`src/rtl/sht40_sequencer.sv`:
```
// sht40_sequencer: drives i2c_master through an SHT40 measure/read cycle, CRC-checks both words and publishes the raw results
module sht40_sequencer #(
  parameter logic [7:0]  CMD_MEASURE      = 8'hFD,
  parameter logic [19:0] MEAS_WAIT_CYCLES = 20'd9000,
  parameter logic [19:0] TIMEOUT_CYCLES   = 20'd65535,
  parameter logic [23:0] AUTO_PERIOD      = 24'd0
) (
  input  logic        clk,
  input  logic        rst,
  input  logic        start,
  output logic        busy,
  output logic [15:0] temp_raw,
  output logic [15:0] rh_raw,
  output logic        data_valid,
  output logic        crc_fail,
  output logic        timeout_err,
  output logic        Processor_Ready,
  output logic [7:0]  Command_Data_Frames,
  output logic        i2c_writes,
  output logic [3:0]  SHT_Reads,
  output logic        CRC_Error,
  input  logic        Frames_Read,
  input  logic [7:0]  Data_Received,
  input  logic        Byte_Strobe
);
  typedef enum logic [2:0] {IDLE, CMD, WAIT, READ, CHECK} state_t;
  state_t      state;
  logic [19:0] cnt;
  logic [23:0] acnt;
  logic [7:0]  rx [0:5];
  logic [2:0]  k;
  logic        chk1;
  logic        word1_ok, word2_ok, auto_hit, to_hit;
  function automatic logic [7:0] crc8(input logic [7:0] a, input logic [7:0] b);
    logic [15:0] d;
    logic [7:0]  c;
    d = {a, b};
    c = 8'hFF;
    for (int i = 15; i >= 0; i--)
      c = (c[7] ^ d[i]) ? ({c[6:0], 1'b0} ^ 8'h31) : {c[6:0], 1'b0};
    return c;
  endfunction
  assign word1_ok = crc8(rx[0], rx[1]) == rx[2];
  assign word2_ok = crc8(rx[3], rx[4]) == rx[5];
  assign auto_hit = (AUTO_PERIOD != 24'd0) && (acnt == AUTO_PERIOD - 24'd1);
  assign to_hit   = cnt == TIMEOUT_CYCLES - 20'd1;
  assign Command_Data_Frames = CMD_MEASURE;
  assign i2c_writes = 1'b0;
  assign SHT_Reads  = 4'd5;
  // transaction sequencer; cnt is the wait counter in WAIT and the timeout counter in CMD/READ
  always_ff @(posedge clk or posedge rst) begin
    if (rst) begin
      state           <= IDLE;
      busy            <= 1'b0;
      temp_raw        <= '0;
      rh_raw          <= '0;
      data_valid      <= 1'b0;
      crc_fail        <= 1'b0;
      timeout_err     <= 1'b0;
      Processor_Ready <= 1'b0;
      CRC_Error       <= 1'b0;
      cnt             <= '0;
      acnt            <= '0;
      rx              <= '{default: '0};
      k               <= '0;
      chk1            <= 1'b0;
    end else begin
      data_valid  <= 1'b0;
      crc_fail    <= 1'b0;
      timeout_err <= 1'b0;
      CRC_Error   <= 1'b0;
      case (state)
        IDLE: begin
          acnt <= acnt + 24'd1;
          if (start || auto_hit) begin
            state           <= CMD;
            busy            <= 1'b1;
            Processor_Ready <= 1'b1;
            cnt             <= '0;
            acnt            <= '0;
          end
        end
        CMD: begin
          if (Frames_Read) begin
            state           <= WAIT;
            Processor_Ready <= 1'b0;
            cnt             <= '0;
          end else if (to_hit) begin
            state           <= IDLE;
            busy            <= 1'b0;
            Processor_Ready <= 1'b0;
            timeout_err     <= 1'b1;
          end else cnt <= cnt + 20'd1;
        end
        WAIT: begin
          if (cnt == MEAS_WAIT_CYCLES - 20'd1) begin
            state           <= READ;
            Processor_Ready <= 1'b1;
            cnt             <= '0;
            k               <= '0;
            chk1            <= 1'b0;
          end else cnt <= cnt + 20'd1;
        end
        READ: begin
          chk1 <= 1'b0;
          if (chk1 && !word1_ok) begin
            state           <= IDLE;
            busy            <= 1'b0;
            Processor_Ready <= 1'b0;
            CRC_Error       <= 1'b1;
            crc_fail        <= 1'b1;
          end else if (Byte_Strobe) begin
            rx[k]           <= Data_Received;
            k               <= k + 3'd1;
            cnt             <= '0;
            Processor_Ready <= 1'b0;
            chk1            <= k == 3'd2;
            if (k == 3'd5) state <= CHECK;
          end else if (to_hit) begin
            state           <= IDLE;
            busy            <= 1'b0;
            Processor_Ready <= 1'b0;
            timeout_err     <= 1'b1;
          end else cnt <= cnt + 20'd1;
        end
        CHECK: begin
          state <= IDLE;
          busy  <= 1'b0;
          if (word2_ok) begin
            temp_raw   <= {rx[0], rx[1]};
            rh_raw     <= {rx[3], rx[4]};
            data_valid <= 1'b1;
          end else crc_fail <= 1'b1;
        end
        default: state <= IDLE;
      endcase
    end
  end
endmodule
```
`config.mk`:
```
export PLATFORM = ihp-sg13g2
export DESIGN_NAME = sht40_sequencer
export DESIGN_NICKNAME = d
export VERILOG_FILES = /design/src/rtl/sht40_sequencer.sv
export SDC_FILE = /design/constraint.sdc
export NUM_CORES = 1
export LEC_CHECK = 0
export BUFFER_PORTS_ARGS = -buffer_cell sg13g2_buf_2
export CAP_MARGIN = 0
export CORE_MARGIN = 20
export CORE_UTILIZATION = 30
export CTS_BUF_LIST = sg13g2_buf_16
export CTS_CLUSTER_SIZE = 7
export DETAILED_ROUTE_END_ITERATION = 10
export GPL_TIMING_DRIVEN = 0
export HOLD_SLACK_MARGIN = 0.06
export PLACE_DENSITY = 0.46
export RECOVER_POWER = 100
export SLEW_MARGIN = 20
export SYNTH_ARGS = -nofsm -noshare
export SYNTH_HDL_FRONTEND = slang
export SYNTH_SLANG_ARGS = --single-unit
```
`constraint.sdc`:
```
create_clock -name clk -period 8.5 [get_ports clk]
set_clock_uncertainty 0.05 [all_clocks]
set_input_delay 1.7 -clock clk [delete_from_list [all_inputs] [get_ports clk]]
set_output_delay 1.7 -clock clk [all_outputs]
set_load 0.05 [all_outputs]
```
# Word-level counts from Yosys, hierarchy flattened
# Index checks and enable logic that the tools add are counted.
# totals
ff_bits	113
out_inout_bits	51
wordCells	197
# op_classes
addsub	2
magnitude_cmp	2
n_eq_ne	17
mux	81
bitwise	62
n_reduce_logical	15
# ops
operator	n
two-way mux 6 bit	32
two-way mux 20 bit	6
inverter 3 bit	30
one-hot mux 20 bit (4 select lines)	1
bitwise mux 48 bit	1
two-way mux 3 bit	10
bitwise XOR 1 bit	26
demux 8 bit (select 3 bit)	1
two-way mux 1 bit	22
adder 20 x 1 -> 20 bit, second input constant	1
== test 20 x 14 -> 1 bit, second input constant	1
== test 20 x 16 -> 1 bit, second input constant	1
== test 8 bit	2
one-hot mux 3 bit (4 select lines)	1
AND reduction 3 bit	4
inequality test 2 bit, second input constant	5
== test 3 x 2 -> 1 bit, second input constant	3
two-way mux 8 bit	1
one-hot mux 1 bit (4 select lines)	2
AND reduction 4 bit	2
nonzero test 4 bit	2
== test 3 bit, second input constant	2
one-hot mux 1 bit (2 select lines)	3
one-hot mux 3 bit (2 select lines)	1
other kinds (14)	19

# Longest topological paths before layout
# Gate-level depths: netlist of the first run.
# depth
depth_word	36
mapped_depth	13

# Worst setup path after synthesis of the first run
# Ideal clock, no wire load.
# synth_path
kind	in2reg
startpoint	input port Byte_Strobe
endpoint	register rx[19] (netlist bit)
setup_time_ps	123
arrival_time_ps	2521
t_required_ps	8327
path_slack_ps	5806
path_stages	7
n_path_buf	2
path_cell_list	buf_1 -> o21ai_1 -> nor3_1 -> o21ai_1 -> nor3_1 -> buf_2 -> mux2_2
# synth_via
elab_chain_len	1
# synth_lines
item	line	text
start: declaration	24	input logic Byte_Strobe
AND reduction 3 bit (no line)	n/a	
end signal: indexed assignment	113	rx[k] <= Data_Received;
end: declaration	30	logic [7:0] rx [0:5];
# No other way between the ends.
# A chain may end at the register's enable or synchronous reset.

# Worst setup path in the final report of the first run
# layout_path
startpoint	register rx[18] (netlist bit)
endpoint	register temp_raw[10]
# layout_via
elab_chain_len	15
# layout_lines
item	line	text
bitwise XOR 1 bit *	40	c = (c[7] ^ d[i]) ? ({c[6:0], 1'b0} ^ 8'h31) : {c[6:0], 1'b0};
two-way mux 6 bit *	40	
two-way mux 6 bit / inverter 3 bit (equally long branches)	n/a	
two-way mux 6 bit	40	
two-way mux 6 bit / bitwise XOR 1 bit (equally long branches)	40	
inverter 3 bit (no line) / two-way mux 6 bit (equally long branches)	n/a	
two-way mux 6 bit	40	
inverter 3 bit (no line) / two-way mux 6 bit (equally long branches)	n/a	
two-way mux 6 bit	40	
bitwise XOR 1 bit / inverter 3 bit (equally long branches)	n/a	
two-way mux 6 bit	40	
two-way mux 6 bit / inverter 3 bit (equally long branches)	n/a	
two-way mux 6 bit	40	
== test 8 bit *	44	assign word2_ok = crc8(rx[3], rx[4]) == rx[5];
AND reduction 2 bit (no line) *	n/a	
end signal: assignment	130	temp_raw <= {rx[0], rx[1]};
end: declaration	12	output logic [15:0] temp_raw,
# Mark *: on every way between the ends. The rest lies on a longest branch, timed or not.

==> results of run 1 <==
[sequential cells by signal, indices dropped and copies added (netlist names)]
| register | flops |
|---|---|
| CRC_Error | 1 |
| rh_raw | 16 |
| crc_fail | 1 |
| state | 3 |
| timeout_err | 1 |
| temp_raw | 16 |
| k | 3 |
| cnt | 20 |
| busy | 1 |
| data_valid | 1 |
| Processor_Ready | 1 |
| rx | 48 |
| chk1 | 1 |
[layout make-up]
type	count	area [um2]
buffer	48	435.5
inverter	12	65.32
fill	2158	21470
tie	13	94.35
clock inverter	15	81.65
clock buffer	49	2223
sequential	113	5536
timing repair buffer	82	615.1
multi-input combinational	377	4690
[power by group through the flow]
stage                     sequential (mW)  clock [mW]  combinational (mW)
after global routing                0.993        1.14                1.03
after detailed placement            0.985           0               0.952
after global placement              0.989           0               0.940
final                               0.978        1.11               0.948
after CTS                           0.981        1.11               0.963
after floorplan                     0.975           0               0.795
[logic make-up after synthesis]
| group | after synthesis | share of synthesized area |
|---|---|---|
| multiplexers | 86 | 0.1460 |
| XOR/XNOR | 71 | 0.09453 |
| buffers and inverters | 60 | 0.06024 |
| AND/OR/NAND/NOR | 158 | 0.1348 |
| AO/OA/AOI/OAI | 62 | 0.05540 |
| other | 2 | 0.001331 |
| flip-flops | 113 | 0.5077 |
[cell usage after synthesis, types with 7 or more instances]
library cell  count  area [um2]
xnor2_1          54       783.8
a21oi_1          11       99.79
buf_1            26       188.7
o21ai_1          39       353.8
dfrbpq_1        113        5536
nor3_1           11       99.79
nand4_1           7       76.20
mux2_1           79        1433
inv_1            12       65.32
and2_1           13       117.9
nand3_1          14       127.0
buf_2            10       90.72
nand2b_1         14       127.0
nor2_1           38       275.8
nand2_1          21       152.4
nand3b_1          9       114.3
xor2_1           17       246.8
[metrics by stage]
stage | std cells | instance area [um2] | hold WS (ns)
4_1_cts | 709 | 13970 | 0.2594
3_3_place_gp | 612 | 11430 | 0.2522
2_1_floorplan | 563 | 10980 | 0.2339
6_report | 709 | 13740 | 0.2571
3_5_place_dp | 645 | 11670 | 0.2542
5_1_grt | 709 | 13740 | 0.2681
[metal layers]
layer,GRT usage,vias up,routed length [um]
Metal3,0.09267,6,9965
Metal5,0,-,0
Metal1,-,2272,-
Metal2,0.1261,1913,11270
Metal4,0,0,13
[how the worst max path moves through the flow]
stage                       start                        to  slack [ns]
4_1_cts               Byte_Strobe       cnt[16]$_DFFE_PP0P_        5.65
3_3_place_gp                  rst    rh_raw[12]$_DFFE_PP0P_        3.69
3_5_place_dp          Byte_Strobe       cnt[16]$_DFFE_PP0P_        5.33
5_1_grt        rx[45]$_DFFE_PP0P_         rx[4]$_DFFE_PP0P_        5.21
2_1_floorplan                 rst       CRC_Error$_DFF_PP0_        4.60
6_report       rx[18]$_DFFE_PP0P_  temp_raw[10]$_DFFE_PP0P_        5.50
==> flow_metrics.tcl, run 1 <==
set metrics [dict create \
    netlist_instances 552 \
    areaGrowthSynthToFinish_pct 26.03 \
    grt_pass1_wl_mm 32.70 \
    pwr-share-clk 0.365 \
    grt_pass1_vias 4609 \
    regToRegStartpoint "rx[18]$_DFFE_PP0P_" \
    drt_iter0_drc 103 \
    tns_ns 0 \
    place_ws_ns 5.326 \
    power.internal_mw 2.234 \
    setup_viol 0 \
    fmax_ghz 0.3332 \
    fin_crit_ns 3.001 \
    yosysWarnings 1 \
    diodes 0 \
    io_buffers 49 \
    final_common_cell "dfrbpq_1" \
    hp-start "cnt[18]$_DFFE_PP0P_" \
    cp_cell_sequence "xor2_1 -> xnor2_1 -> xnor2_1 -> xor2_1 -> mux4_1 -> a21oi_1 -> and4_1 -> buf_1 -> dlygate4sd3_1 -> buf_1 -> mux2_1" \
    period_share 0.3531 \
    antenna_found_initial 0 \
    clk_latency_ns 0.29 \
    final_core_util 0.3903 \
    drt_wl_total_mm 21.25 \
    numCtsBuffers 49 \
    wl_per_cell_um 29.97 \
    grt_max_degree 17 \
    drc 0 \
    reg2reg_slack_ns 5.50 \
    synth_flop_cell "dfrbpq_1" \
    postCtsHoldBufs 0 \
    pin_count 64 \
    final_cell_mix "dfrbpq_1 (113), buf_1 (105), mux2_1 (79), xnor2_1 (54), buf_16 (49)" \
    core_area_um2 35210 \
    drv_fanout 1 \
    rsz0062_at_grt "no" \
    power_frac_comb 0.313 \
    dr.pass1.iters 4 \
    p_per_area_nw_per_um2 220.6 \
    r2r_cells 11 \
    crit_family "buffers and inverters" \
    reg2reg_to "temp_raw[10]$_DFFE_PP0P_" \
    drive_above_1_share 0.1086 \
    path_clk_slew_ns 0.02 \
    total_power_mw 3.031 \
    syn_avg_cell_area_um2 19.75 \
    cts_root_buffer "buf_16" \
    outcome "finished with violations" \
    worst_ep_required_time_ns 8.62 \
    hp-class "reg2reg" \
    crit_fanout 8 \
    routabilityCongestion 0.5229 \
    die_y_um 230.6 \
    p_leak_nw 1446 \
    die_area_um2 53190 \
    routed-via-count 4191 \
    max_slew_margin 0.8526 \
    post-cts-setup-buffers 0 \
    initial_core_util 0.3097 \
    ys_seq_area_frac 0.5077 \
    clockBufferDepth 3 \
    p_seq_frac 0.323 \
    grtUsageTotal 0.05388 \
    cp-start-kind "flip-flop" \
    arrival_ns 3.12 \
    slowest_stage "dlygate4sd3_1" \
    finalNetCount 709 \
    worstSetupPathType "reg2reg" \
    tritoncts "done" \
    nWellTaps 0 \
    ys_types 36 \
    hold_depth 1 \
    max-cap-violations 0 \
    avgViaCountPerCell 5.911 \
    hold_viol 0 \
    violations "fanout limit" \
    die_w_um 230.6 \
    slowest_delay_ns 0.49 \
    p_sw_mw 0.7956 \
    final_max_slew_viol_count 0 \
    power.share.switching 0.2625 \
    ir_drop_mv 2.682 \
    grt_overflow_total 0 \
    ant_nets 0 \
    numClockSinks 113 \
    cts-htree-levels 5 \
    path_depth 11 \
    fin_ws_ns 5.499 \
    ys_seq_elements 113 \
    fp-row-count 49 \
    worst_pin_slew_ns 0.3697 \
    min_to "cnt[18]$_DFFE_PP0P_" \
    end_kind "flip-flop" \
    syn_area_um2 10900 \
    cts_resized 0 \
    dpl.hpwl_mm 15.67 \
    crit_buf_inv 3 \
]
Note: power is estimated with default switching activity, not from simulation.
==> inputs of run 2 (changes only) <==
Settings changed: ABC_AREA set to 1, PLACE_DENSITY 0.46 to 0.47.
Clock period 8.5 ns to 2.72 ns, I/O delays scaled along.
==> run 2 against run 1 <==
Effect of this change:
- the flow still finishes with violations (fanout limit)
- power grew to 3.2 times the previous value
- via count is 29% higher
- final cell count is 36% higher
- sequential share of layout area is 2.0 points lower
- register-to-register slack worse by 5.3 ns
- utilization is 0.45 points higher
- sequential power grew to 2.9 times the previous value
- non-clock buffer count is 11 higher
- area after synthesis is 4.1% higher
- synthesized cell count is 43% higher
- combinational power grew to 3.5 times the previous value
- critical path depth is 4 higher
- critical endpoint is now temp_raw[6]$_DFFE_PP0P_
- largest cell class unchanged
- largest power group unchanged
- highest routed layer unchanged
==> flow_metrics.tcl, run 2 <==
set metrics [dict create \
    drive_above_1_share 0.09875 \
    final_cell_mix "nand2_1 (228), dfrbpq_1 (112), buf_1 (111), inv_1 (104), o21ai_1 (63)" \
    fin_ws_ns 0.2232 \
    worst_ep_required_time_ns 2.83 \
    ant_nets 0 \
    end_kind "flip-flop" \
    numClockSinks 113 \
    p_per_area_nw_per_um2 662.5 \
    diodes 0 \
    tritoncts "done" \
    fmax_ghz 0.4005 \
    cts_root_buffer "buf_16" \
    syn_avg_cell_area_um2 14.41 \
    final_common_cell "nand2_1" \
    cp-start-kind "flip-flop" \
    grt_pass1_wl_mm 37.96 \
    cp_cell_sequence "xnor2_1 -> xnor2_1 -> buf_2 -> buf_1 -> xor2_1 -> xnor2_1 -> xnor2_1 -> a21oi_1 -> nor4_1 -> nand3_1 -> buf_2 -> buf_1 -> buf_4 -> buf_1 -> o21ai_1" \
    dr.pass1.iters 4 \
    clockBufferDepth 3 \
    worstSetupPathType "reg2reg" \
    arrival_ns 2.60 \
    cp_common_cell "xnor2_1" \
    die_y_um 234.5 \
    grt_overflow_total 0 \
    p_leak_nw 1470 \
    netlist_instances 788 \
    outcome "finished with violations" \
    ys_seq_elements 113 \
    slowest_stage "dfrbpq_1" \
    grtUsageTotal 0.06035 \
    hp-class "reg2reg" \
    synth_flop_cell "dfrbpq_1" \
    antenna_found_initial 0 \
    dpl.cell_count 886 \
    synth_top_area_frac 0.4876 \
    ir_drop_mv 9.961 \
    synthDominantAreaCellType "dfrbpq_1" \
    ys_seq_area_frac 0.4876 \
    drc 0 \
    drt_wl_total_mm 24.46 \
    max_slew_margin 0.8755 \
    pin_count 64 \
    avgViaCountPerCell 5.607 \
    drv_fanout 1 \
    rsz0062_at_grt "no" \
    largest-register "rx" \
    post-synth-top-count-cell "nand2_1" \
    areaGrowthSynthToFinish_pct 27.46 \
    hold_viol 0 \
    synth_area_leaders "dfrbpq_1 (49%), nand2_1 (15%), xnor2_1 (6.8%), o21ai_1 (5.0%), nand3_1 (4.4%)" \
    die_area_um2 55000 \
    grt_pass1_vias 5584 \
    core_area_um2 36650 \
    fp-row-count 50 \
    crit_fanout 8 \
    wl_per_cell_um 25.43 \
    postCtsHoldBufs 0 \
    routabilityCongestion 0.4882 \
    ys_types 31 \
    nWellTaps 0 \
    setup_viol 0 \
    slowest_delay_ns 0.23 \
    initial_core_util 0.3098 \
    final_max_slew_viol_count 0 \
    fin_crit_ns 2.497 \
    finalNetCount 962 \
    clk_latency_ns 0.29 \
    largest_reg_flops 48 \
    place_ws_ns -0.06878 \
    period_share 0.9180 \
    numCtsBuffers 49 \
    syn_area_um2 11350 \
    stdcell_count 962 \
    drt_iter0_drc 198 \
    max-cap-violations 0 \
    grt_max_degree 17 \
    worst_pin_slew_ns 0.3122 \
    dpl.hpwl_mm 18.06 \
    die_w_um 234.5 \
    top_regs "rx x48, cnt x20" \
    io_buffers 50 \
    violations "fanout limit" \
    yosysWarnings 1 \
    synth_common_cells "nand2_1 (228), dfrbpq_1 (113), inv_1 (89)" \
    nFillCells 2333 \
    routed-via-count 5394 \
    cts-htree-levels 5 \
    path_clk_slew_ns 0.02 \
]
==> run 2: cell types whose count changed after synthesis, sizes merged, moves of 10 or more <==
cell / change
nand2: +218
o21ai: +24
nand3: +41
mux2: -85
inv: +78
and2: -10
a21oi: +10
==> run 2: per-stage QoR <==
stage / hold WS, ns / setup TNS (ns) / cell area (um2) / util / power, mW
after global placement: 0.2284 / 0 / 11890 / 0.3244 / 5.949
after global routing: 0.2385 / 0 / 14470 / 0.3948 / 10.12
after CTS: 0.2363 / 0 / 14480 / 0.3951 / 9.548
final: 0.2297 / 0 / 14470 / 0.3948 / 9.587
after floorplan: 0.2155 / 0 / 11430 / - / 5.359
after detailed placement: 0.2291 / -0.4288 / 12160 / 0.3317 / 5.985
==> run 2: area by class of cell <==
type | count | area, um2 | share of cell area
Buffer | 42 | 386.5 | 0.02671
Clock buffer | 49 | 2223 | 0.1536
Clock inverter | 15 | 81.65 | 0.005643
Inverter | 90 | 491.7 | 0.03398
Multi-Input combinational cell | 541 | 4903 | 0.3388
Sequential cell | 113 | 5538 | 0.3827
Tie cell | 13 | 94.35 | 0.006520
Timing Repair Buffer | 99 | 753.0 | 0.05204
==> run 2: final timing paths <==
| kind | slack (ns) | end | from | cells past startpoint |
|---|---|---|---|---|
| hold reg to reg | 0.23 | temp_raw[15]$_DFFE_PP0P_ | temp_raw[15]$_DFFE_PP0P_ | 2 |
| setup reg to reg | 0.22 | temp_raw[6]$_DFFE_PP0P_ | rx[19]$_DFFE_PP0P_ | 15 |
| setup / recovery | 0.22 | temp_raw[6]$_DFFE_PP0P_ | rx[19]$_DFFE_PP0P_ | 15 |
| hold / removal | 0.23 | temp_raw[15]$_DFFE_PP0P_ | temp_raw[15]$_DFFE_PP0P_ | 2 |
| max in group asynchronous | 1.37 | rh_raw[11]$_DFFE_PP0P_ | rst | 5 |
| min in group asynchronous | 0.69 | rx[46]$_DFFE_PP0P_ | rst | 3 |
==> run 2: power by group <==
part	internal, mW	switching (mW)
sequential	2.63	0.162
combinational	1.44	1.85
clock	2.62	0.874
total	6.70	2.89
==> run 2: logic make-up after synthesis <==
kind of cell / after synthesis / synth area share
buffers and inverters: 132 / 0.07927
xor gates and xnor gates: 70 / 0.08950
and+or+nand+nor: 381 / 0.2688
DFF: 113 / 0.4876
other: 2 / 0.001279
AOI/OAI and AO/OA: 90 / 0.07351
==> run 2: critical path, delay by kind of cell, from the launching register on <==
| family | cells | cell delay [ns] |
|---|---|---|
| AOI/OAI and AO/OA | 2 | 0.21 |
| buffers and inverters | 6 | 0.77 |
| xor gates and xnor gates | 5 | 0.73 |
| and+or+nand+nor | 2 | 0.38 |
| DFF | 1 | 0.23 |
==> run 2: per-layer routing <==
layer | wire length, um | GRT usage | share of wire
Metal5 | 0 | 0 | 0
Metal4 | 400 | 0 | 0.016
Metal3 | 11330 | 0.09984 | 0.46
Metal2 | 12730 | 0.1465 | 0.52
==> run 2: timing repair <==
action	in CTS	in global routing
setup buffers	2	10
gates resized for setup	0	4
endpoints found under the setup margin	8	53
endpoints found under the hold margin	0	0
pin swaps	1	9
==> inputs of run 3 (changes only) <==
Settings changed: CTS_CLUSTER_DIAMETER set to 50, GPL_TIMING_DRIVEN 0 to unset.
==> run 3 against run 2 <==
Effect of this change:
- the flow still finishes with violations (fanout limit)
- utilization is 1.0 points lower
- register-to-register slack better by 0.12 ns
- global-route usage is 0.44 points lower
- design area is 2.6% lower
- largest cell class unchanged
- highest routed layer is now Metal5
==> flow_metrics.tcl, run 3 (same netlist as run 2, synthesis figures left out) <==
set metrics [dict create \
    outcome "finished with violations" \
    violations "fanout limit" \
    max_slew_margin 0.8585 \
    die_w_um 234.5 \
    crit_buf_inv 1 \
    fin_crit_ns 2.375 \
    avgViaCountPerCell 5.578 \
    path_clk_slew_ns 0.02 \
    numClockSinks 113 \
    grt_max_degree 17 \
    crit_fanout 8 \
    worst_pin_slew_ns 0.3548 \
    dr.pass1.iters 4 \
    arrival_ns 2.48 \
    cp-start-kind "flip-flop" \
    setup_viol 0 \
    path_depth 19 \
    wl_per_cell_um 24.34 \
    dpl.hpwl_mm 16.73 \
    hold_viol 0 \
    wirelength_metal2_mm 11.90 \
    grt_pass1_vias 5487 \
    postCtsHoldBufs 0 \
    drt_wl_total_mm 22.45 \
    regToRegStartpoint "rx[47]$_DFFE_PP0P_" \
    grtUsageTotal 0.05596 \
    route.metal3.wl_mm 10.42 \
    stdcell_count 922 \
    finalNetCount 922 \
    worstSetupPathType "reg2reg" \
    crit_path_start "rx[47]$_DFFE_PP0P_" \
    dpl.cell_count 857 \
    nWellTaps 0 \
    grt_overflow_total 0 \
    die_area_um2 55000 \
    reg2reg_to "rx[37]$_DFFE_PP0P_" \
    hp-class "reg2reg" \
    areaGrowthSynthToFinish_pct 24.12 \
    dr_wl_metal4_um 123 \
    rsz0062_at_grt "no" \
    initial_core_util 0.3098 \
    grt_pass1_wl_mm 35.47 \
    ant_nets 0 \
    pin_count 64 \
    r2r_cells 19 \
    drv_fanout 1 \
    cp_cell_sequence "xnor2_1 -> xnor2_1 -> nand2_1 -> nand2_1 -> nand2_1 -> nand2_1 -> nor2_1 -> nand2b_1 -> nand2_1 -> nor2b_1 -> nand2_1 -> nor2b_2 -> nand2_2 -> nand2_1 -> nand3_1 -> nor2_2 -> buf_1 -> nand3_1 -> nand2_1" \
    slowest_delay_ns 0.25 \
    fmax_ghz 0.4210 \
    die_y_um 234.5 \
    final_cell_mix "nand2_1 (231), dfrbpq_1 (113), inv_1 (105), buf_1 (88), o21ai_1 (63)" \
    reg2reg_slack_ns 0.34 \
    clk_latency_ns 0.29 \
    worst_ep_required_time_ns 2.83 \
    drc 0 \
    antenna_found_initial 0 \
    tns_ns 0 \
    crit_end "rx[37]$_DFFE_PP0P_" \
    core_area_um2 36650 \
    slowest_stage "dfrbpq_1" \
    period_share 0.8733 \
    routed-via-count 5143 \
    drt_iter0_drc 143 \
    p_per_area_nw_per_um2 665.4 \
    fp-row-count 50 \
    final_common_cell "nand2_1" \
    io_buffers 50 \
    top_regs "rx x48, cnt x20" \
    numCtsBuffers 49 \
    crit_family "simple AND/OR/NAND/NOR gates" \
    final_max_slew_viol_count 0 \
    ir_drop_mv 11.36 \
    largest-register "rx" \
    largest_reg_flops 48 \
    end_kind "flip-flop" \
    cts_root_buffer "buf_16" \
    cts-htree-levels 5 \
    clockBufferDepth 3 \
    max-cap-violations 0 \
    diodes 0 \
    tritoncts "done" \
    drive_above_1_share 0.08026 \
    routabilityCongestion 0.4871 \
    p_leak_nw 1496 \
    cp_common_cell "nand2_1" \
]
[run 3: cell count changes in the layout (fill, tap and decap cells not counted), sizes merged]
cell  previous run  this run
buf            190       150
[run 3: per-stage QoR]
step	util	cell area, um2	power [mW]	worst slack [ns]	hold slack [ns]
final	0.3845	14090	9.376	0.3447	0.2299
after global routing	0.3845	14090	9.890	0.03312	0.2446
after floorplan	-	11430	5.359	0.8193	0.2155
after detailed placement	0.3233	11850	5.912	0.1476	0.2301
after CTS	0.3862	14150	9.429	0.09394	0.2371
after global placement	0.3233	11850	5.907	0.1771	0.2293
[run 3: power breakdown]
part | internal [mW] | switching [mW]
logic | 1.34 | 1.74
registers | 2.63 | 0.201
clock network | 2.62 | 0.845
total | 6.59 | 2.78
[run 3: cell type report]
| cell class | count | area, um2 |
|---|---|---|
| Tie cell | 13 | 94.35 |
| Sequential cell | 113 | 5536 |
| Clock buffer | 49 | 2223 |
| Clock inverter | 15 | 81.65 |
| Multi-Input combinational cell | 541 | 4895 |
| Timing Repair Buffer | 101 | 771.1 |
| Inverter | 90 | 489.9 |
| Fill cell | 2326 | 22560 |
[run 3: what timing repair did]
item | CTS | global route
setup buffers | 0 | 1
resized for setup | 0 | 1
setup endpoints to repair | 0 | 31
[run 3: worst min-delay path by stage]
stage               cells past startpoint                       end  slack [ns]                startpoint
floorplan                               2        rx[32]$_DFFE_PP0P_        0.22        rx[32]$_DFFE_PP0P_
global placement                        2    rh_raw[11]$_DFFE_PP0P_        0.23    rh_raw[11]$_DFFE_PP0P_
detailed placement                      2   temp_raw[7]$_DFFE_PP0P_        0.23   temp_raw[7]$_DFFE_PP0P_
CTS                                     2  temp_raw[12]$_DFFE_PP0P_        0.24  temp_raw[12]$_DFFE_PP0P_
global route                            2  temp_raw[10]$_DFFE_PP0P_        0.24  temp_raw[10]$_DFFE_PP0P_
finish                                  2   temp_raw[7]$_DFFE_PP0P_        0.23   temp_raw[7]$_DFFE_PP0P_
[run 3: per-layer routing]
metal   share of wire  up-vias  track usage
Metal1              -     2815            -
Metal2           0.53     2281       0.1336
Metal3           0.46       40      0.09430
Metal4         0.0055        7            0
Metal5        0.00036        -            0
[run 3: worst register-to-register path: stages (launching register included)]
cell and delay (ns):
dfrbpq_1 0.25, xnor2_1 0.17, xnor2_1 0.14, nand2_1 0.07, nand2_1 0.08, nand2_1 0.06
nand2_1 0.09, nor2_1 0.08, nand2b_1 0.06, nand2_1 0.03, nor2b_1 0.10, nand2_1 0.07
nor2b_2 0.06, nand2_2 0.08, nand2_1 0.11, nand3_1 0.18, nor2_2 0.22, buf_1 0.21
nand3_1 0.10, nand2_1 0.05
